==> src/rtl/lr_pkg.sv <==
// Shared definitions for the feature line buffer and the inner-product stages.
package lr_pkg;

  localparam int unsigned FEAT_DW  = 32;
  localparam int unsigned FEAT_WIN = 41;

  typedef logic [FEAT_DW-1:0] feature_t;
  typedef feature_t feature_array_t [0:FEAT_WIN-1];

endpackage

==> src/rtl/feature_window_ctrl.sv <==
// Column, fill and stride tracking for the window line buffer; decodes when
// an accept completes a stride-aligned window and where that window sits.
module feature_window_ctrl
  import lr_pkg::*;
#(
  parameter int unsigned WIN     = FEAT_WIN,
  parameter int unsigned ROW_LEN = 256,
  parameter int unsigned STRIDE  = 1,
  parameter int unsigned CW      = $clog2(ROW_LEN + 1),
  parameter int unsigned PW      = $clog2(ROW_LEN)
) (
  input  logic          clk,
  input  logic          rst_n,
  input  logic          accept,
  input  logic          sof,
  output logic          emit,
  output logic [PW-1:0] pos,
  output logic          last
);

  logic [CW-1:0] col;
  logic [CW-1:0] fill;
  logic [CW-1:0] stride_cnt;
  logic [CW-1:0] col_next;
  logic [CW-1:0] fill_next;
  logic [CW-1:0] stride_cur;
  logic          row_start;
  logic          complete;
  logic          first;
  logic [31:0]   p_ext;

  // Decode the effect of a would-be accept this cycle.
  always_comb begin
    col_next  = sof ? '0 : col;
    row_start = (col_next == '0);
    if (row_start)                fill_next = CW'(1);
    else if (fill == CW'(WIN))    fill_next = fill;
    else                          fill_next = fill + CW'(1);
    complete   = (fill_next == CW'(WIN));
    // The first full window of a row forces the stride phase back to zero.
    first      = complete && (row_start || (fill != CW'(WIN)));
    stride_cur = first ? '0 : stride_cnt;
    emit       = complete && (stride_cur == '0);
    p_ext      = 32'(col_next) - 32'(WIN - 1);
    pos        = p_ext[PW-1:0];
    last       = (p_ext + 32'(STRIDE)) > 32'(ROW_LEN - WIN);
  end

  // Advance the counters on every accepted sample.
  always_ff @(posedge clk or negedge rst_n) begin
    if (!rst_n) begin
      col        <= '0;
      fill       <= '0;
      stride_cnt <= '0;
    end else if (accept) begin
      col  <= (col_next == CW'(ROW_LEN - 1)) ? '0 : col_next + CW'(1);
      fill <= fill_next;
      if (complete)
        stride_cnt <= (stride_cur == '0) ? CW'(STRIDE - 1) : stride_cur - CW'(1);
    end
  end

endmodule

==> src/rtl/feature_window_linebuffer.sv <==
// Sliding-window line buffer: shifts accepted samples into a WIN-deep window
// that doubles as the xarray output, and flags complete, aligned windows.
module feature_window_linebuffer
  import lr_pkg::*;
#(
  parameter int unsigned DW      = FEAT_DW,
  parameter int unsigned WIN     = FEAT_WIN,
  parameter int unsigned ROW_LEN = 256,
  parameter int unsigned STRIDE  = 1
) (
  input  logic                       clk,
  input  logic                       rst_n,
  input  logic [DW-1:0]              in_data,
  input  logic                       in_valid,
  input  logic                       in_sof,
  output logic                       in_ready,
  output logic [DW-1:0]              xarray [0:WIN-1],
  output logic                       out_valid,
  input  logic                       out_ready,
  output logic [$clog2(ROW_LEN)-1:0] win_col,
  output logic                       win_last
);

  localparam int unsigned PW = $clog2(ROW_LEN);

  if (ROW_LEN < WIN || STRIDE < 1) begin : g_bad_params
    $error("feature_window_linebuffer: need ROW_LEN >= WIN and STRIDE >= 1");
  end

  logic          accept;
  logic          emit;
  logic [PW-1:0] pos;
  logic          last;

  // Handshake: the window register is the shift register, so hold while a
  // window is pending and not being consumed.
  always_comb begin
    in_ready = !out_valid || out_ready;
    accept   = in_valid && in_ready;
  end

  feature_window_ctrl #(
    .WIN     (WIN),
    .ROW_LEN (ROW_LEN),
    .STRIDE  (STRIDE)
  ) u_ctrl (
    .clk    (clk),
    .rst_n  (rst_n),
    .accept (accept),
    .sof    (in_sof),
    .emit   (emit),
    .pos    (pos),
    .last   (last)
  );

  // Shift register: oldest sample at index 0, newest at WIN-1.
  always_ff @(posedge clk or negedge rst_n) begin
    if (!rst_n) begin
      for (int unsigned i = 0; i < WIN; i++) xarray[i] <= '0;
    end else if (accept) begin
      for (int unsigned i = 0; i + 1 < WIN; i++) xarray[i] <= xarray[i+1];
      xarray[WIN-1] <= in_data;
    end
  end

  // Window-valid flag and its position tags, one cycle after the accept.
  always_ff @(posedge clk or negedge rst_n) begin
    if (!rst_n) begin
      out_valid <= 1'b0;
      win_col   <= '0;
      win_last  <= 1'b0;
    end else if (accept) begin
      out_valid <= emit;
      if (emit) begin
        win_col  <= pos;
        win_last <= last;
      end
    end else if (out_ready) begin
      out_valid <= 1'b0;
    end
  end

endmodule
==> config.mk <==
export PLATFORM = asap7
export DESIGN_NAME = feature_window_linebuffer
export DESIGN_NICKNAME = d
export VERILOG_FILES = /design/src/rtl/lr_pkg.sv /design/src/rtl/feature_window_ctrl.sv /design/src/rtl/feature_window_linebuffer.sv
export SDC_FILE = /design/constraint.sdc
export NUM_CORES = 2
export LEC_CHECK = 0
export BUFFER_PORTS_ARGS = -buffer_cell BUFx2_ASAP7_75t_R
export CAP_MARGIN = 20
export CELL_PAD_IN_SITES_DETAIL_PLACEMENT = 1
export CELL_PAD_IN_SITES_GLOBAL_PLACEMENT = 2
export CORE_AREA = 1 1 59.8 60
export CORNER = TC
export CTS_CLUSTER_DIAMETER = 25
export CTS_CLUSTER_SIZE = 14
export DETAILED_ROUTE_END_ITERATION = 6
export DIE_AREA = 0 0 60.8 61
export HOLD_SLACK_MARGIN = 12.0
export PLACE_DENSITY_LB_ADDON = 0.1
export SLEW_MARGIN = 20
export SYNTH_ARGS = -nofsm -noshare
export SYNTH_HDL_FRONTEND = slang
export SYNTH_SLANG_ARGS = --single-unit
export TNS_END_PERCENT = 30
==> constraint.sdc <==
# times in ps, capacitances in fF
create_clock -name clk -period 473 [get_ports clk]
set_input_delay 47.3 -clock clk [delete_from_list [all_inputs] [get_ports clk]]
set_output_delay 47.3 -clock clk [all_outputs]
set_load 5 [all_outputs]
==> run summary <==
Layout Nets - 8,666
Ports - 1,360
Run status - complete, no violations
Terminus of the critical flop-to-flop path - out_valid
Routed vias/inst - 6.57
Setup tns final - 0 ps
Fmax - 2280 MHz
Share of the yosys chip area belonging to registers - 59.5%
Worst-path cell chain - NOR3x1 -> NAND2x1 -> XNOR2x2 -> AO21x1 -> AND4x1 -> NAND2x2 -> NAND2x1 -> BUFx2
Clock share of power - 31.9%
RD Place Congestion - 0.572
Pwr per Cell Area - 10,300 mW/mm^2
Later-pin clock latency in the skew report - 128 ps
Clock Path Buffers - 4
CTS sink cnt - 1,349
Number of global-route vias before repair - 56,700
Min Tclk post-route - 439 ps
Most common cell after layout, fill and taps aside - BUFx2
Delay of the slowest critical-path stage - 94 ps
Most frequent cells in the layout - BUFx2 (1,557), DFFASRHQNx1 (1,349), TIEHIx1 (1,349), INVx1 (1,344), OA21x2 (1,297)
Slew @ Worst Pin - 256 ps
Startpoint types - flip-flop
RSZ-0062 raised after global routing - false
Share of layout cells above drive strength 1 - 36.3%
Grt total ovfl - 0
Cts repair resizes - 0
Synthesized area - 859 um^2
Ant diodes - 0
Postcts setup bufs - 0
Clock skew - 16.2 ps
DRT Pass-1 Iters - 5
R2r setup slk - 34 ps
Final Hold Fails - 0
Leakage - 0.797 uW
Crit Path Category - flip-flop to flip-flop
Antenna Violating Nets Remaining - 0
Die Area - 0.00371 mm^2
Worst hold path class - input pin to asynchronous set/reset pin
Synth Instances - 5,798
Maximum VDD drop - 4490 uV
Number of DRC markers in iteration 0 - 1,109
GRT Total Usage - 9.41%
Max_slew headroom - 20.1%
Post-Syn Area per Cell - 0.148 um^2
Initial Util - 24.9%
Data arrival, critical path - 543 ps
MaxCap Viol Count - 0
Number of remaining DRC errors - 0
Synthesis Warnings - 1
Required time of the critical path - 577 ps
WL/cell - 3.23 um
Count of state elements after synthesis - 1,349
Net switching fraction of the power - 35.1%
Hold WS - 25.6 ps
Post-synth cell types - 37
Most used cell, CP - NAND2x1
Dpl cells - 8,968
NetSw - 3960 uW
Chip Height - 61 um
Crit path max fanout - 17
# setup viols final - 0
Chip width - 60.8 um
Via count - 61,000
Clk pin slew, worst setup/hold paths - 13 ps
Combinational power share - 30.6%
Core Footprint - 0.00346 mm^2
Cts bufs inserted - 110
Post-Route WL - 30,000 um
Core Rows - 218
Worst path slowest cell - DFFASRHQNx1
CTS root buf - BUFx16f
R2r worst-path depth - 8
Port bufs - 1,359
Slew Limit Fails - 0
CTS H-Tree Depth - 3
Crit Reg-Reg Startpoint - u_ctrl.fill[1]
Tcrit/Tclk final - 92.7%
Area Overhead vs Synth - 27.2%
Internal - 7320 uW
Crit path capture type - flip-flop
Global-route wire length before repair - 41,400 um
Largest net degree at the start of global routing - 117
Final non-filler cell total - 9,288
TritonCTS clock tree - built
Detailed Place HPWL - 23,400 um
Sequential Power Share - 37.6%
Hold_buf cts - 198
-- routing by layer --
metal | wire length [um] | GRT usage, % | vias up
M5 | 1510 | 2.74 | 6
M7 | 0 | 0 | -
M3 | 13900 | 18.5 | 2850
M1 | - | - | 21600
M4 | 4060 | 6.30 | 945
M2 | 10500 | 19.0 | 35700
M6 | 18 | 0 | 0
-- cells in the mapped netlist, drive strengths merged --
library cell | number | share of area, %
NOR2 | 8 | 0.081
OR3 | 12 | 0.12
OR4 | 8 | 0.095
OA21 | 1297 | 15
AND4 | 15 | 0.18
OAI21 | 9 | 0.12
DFFASRHQN | 1349 | 60
AO31 | 1 | 0.027
NOR3 | 3 | 0.056
INV | 1344 | 6.8
TIEHI | 1 | 0.0051
BUF | 315 | 2.8
NAND2 | 1291 | 13
AO22 | 1 | 0.015
AND2 | 5 | 0.051
AND3 | 40 | 0.41
OA211 | 3 | 0.041
OA22 | 1 | 0.017
AO21 | 58 | 0.60
OR5 | 2 | 0.027
AND5 | 1 | 0.014
OR2 | 8 | 0.092
AOI21 | 17 | 0.23
AO32 | 1 | 0.014
OAI22 | 2 | 0.034
XOR2 | 2 | 0.037
XNOR2 | 4 | 0.075
-- worst max path at each step --
stage	start	to	slack (ps)	cells past startpoint
6_report	u_ctrl.fill[1]	out_valid	34	8
3_5_place_dp	u_ctrl.fill[1]	out_valid	45	7
5_1_grt	u_ctrl.fill[1]	out_valid	11	8
4_1_cts	u_ctrl.fill[1]	out_valid	31	8
3_3_place_gp	u_ctrl.fill[1]	out_valid	54	7
2_1_floorplan	u_ctrl.fill[4]	win_col[0]	121	9
-- critical path, delay by kind of cell (launching register included) --
kind / cells / cell delay (ps)
compound gates: 1 / 21
xor+xnor: 1 / 39
buf+inv: 1 / 21
flops: 1 / 94
simple gates: 5 / 237
-- stage by stage --
| step | worst slack (ps) | power [uW] | cell area (um^2) | utilization, % |
|---|---|---|---|---|
| 2_1_floorplan | 121 | 6580 | 918 | - |
| 3_3_place_gp | 54.0 | 7790 | 1030 | 29.7 |
| 3_5_place_dp | 45.4 | 7780 | 1030 | 29.7 |
| 4_1_cts | 30.8 | 11400 | 1090 | 31.5 |
| 5_1_grt | 10.9 | 11700 | 1090 | 31.6 |
| 6_report | 34.3 | 11300 | 1090 | 31.6 |
-- power by group through the flow --
stage	clock (uW)	combinational, uW	sequential, uW
2_1_floorplan	0	2370	4210
3_3_place_gp	0	3480	4310
3_5_place_dp	0	3470	4310
4_1_cts	3670	3520	4250
5_1_grt	3780	3640	4280
6_report	3590	3450	4240
-- cell families after synthesis --
family,Yosys count,share of synthesized area (%)
AND/OR/NAND/NOR,1393,14.3
AO/OA/AOI/OAI,1390,16.5
other,1,0.00509
flip-flops,1349,59.5
buffers and inverters,1659,9.60
XOR/XNOR,6,0.112
-- layout make-up --
type	instances	area, um^2
sequential	1349	511
tap	656	19.1
tie	1349	59.0
multi-input combinational	2789	266
clock inverter	4	1.25
fill	19200	2370
inverter	1344	58.8
clock buffer	111	47.5
timing repair buffer	1686	130
-- flip-flops by register name (all words and copies together), names as in the netlist --
signal,count
win_col,8
u_ctrl.fill,9
xarray,1312
out_valid,1
u_ctrl.stride_cnt,9
u_ctrl.col,9
win_last,1
Power figures use the tool's default switching activity.
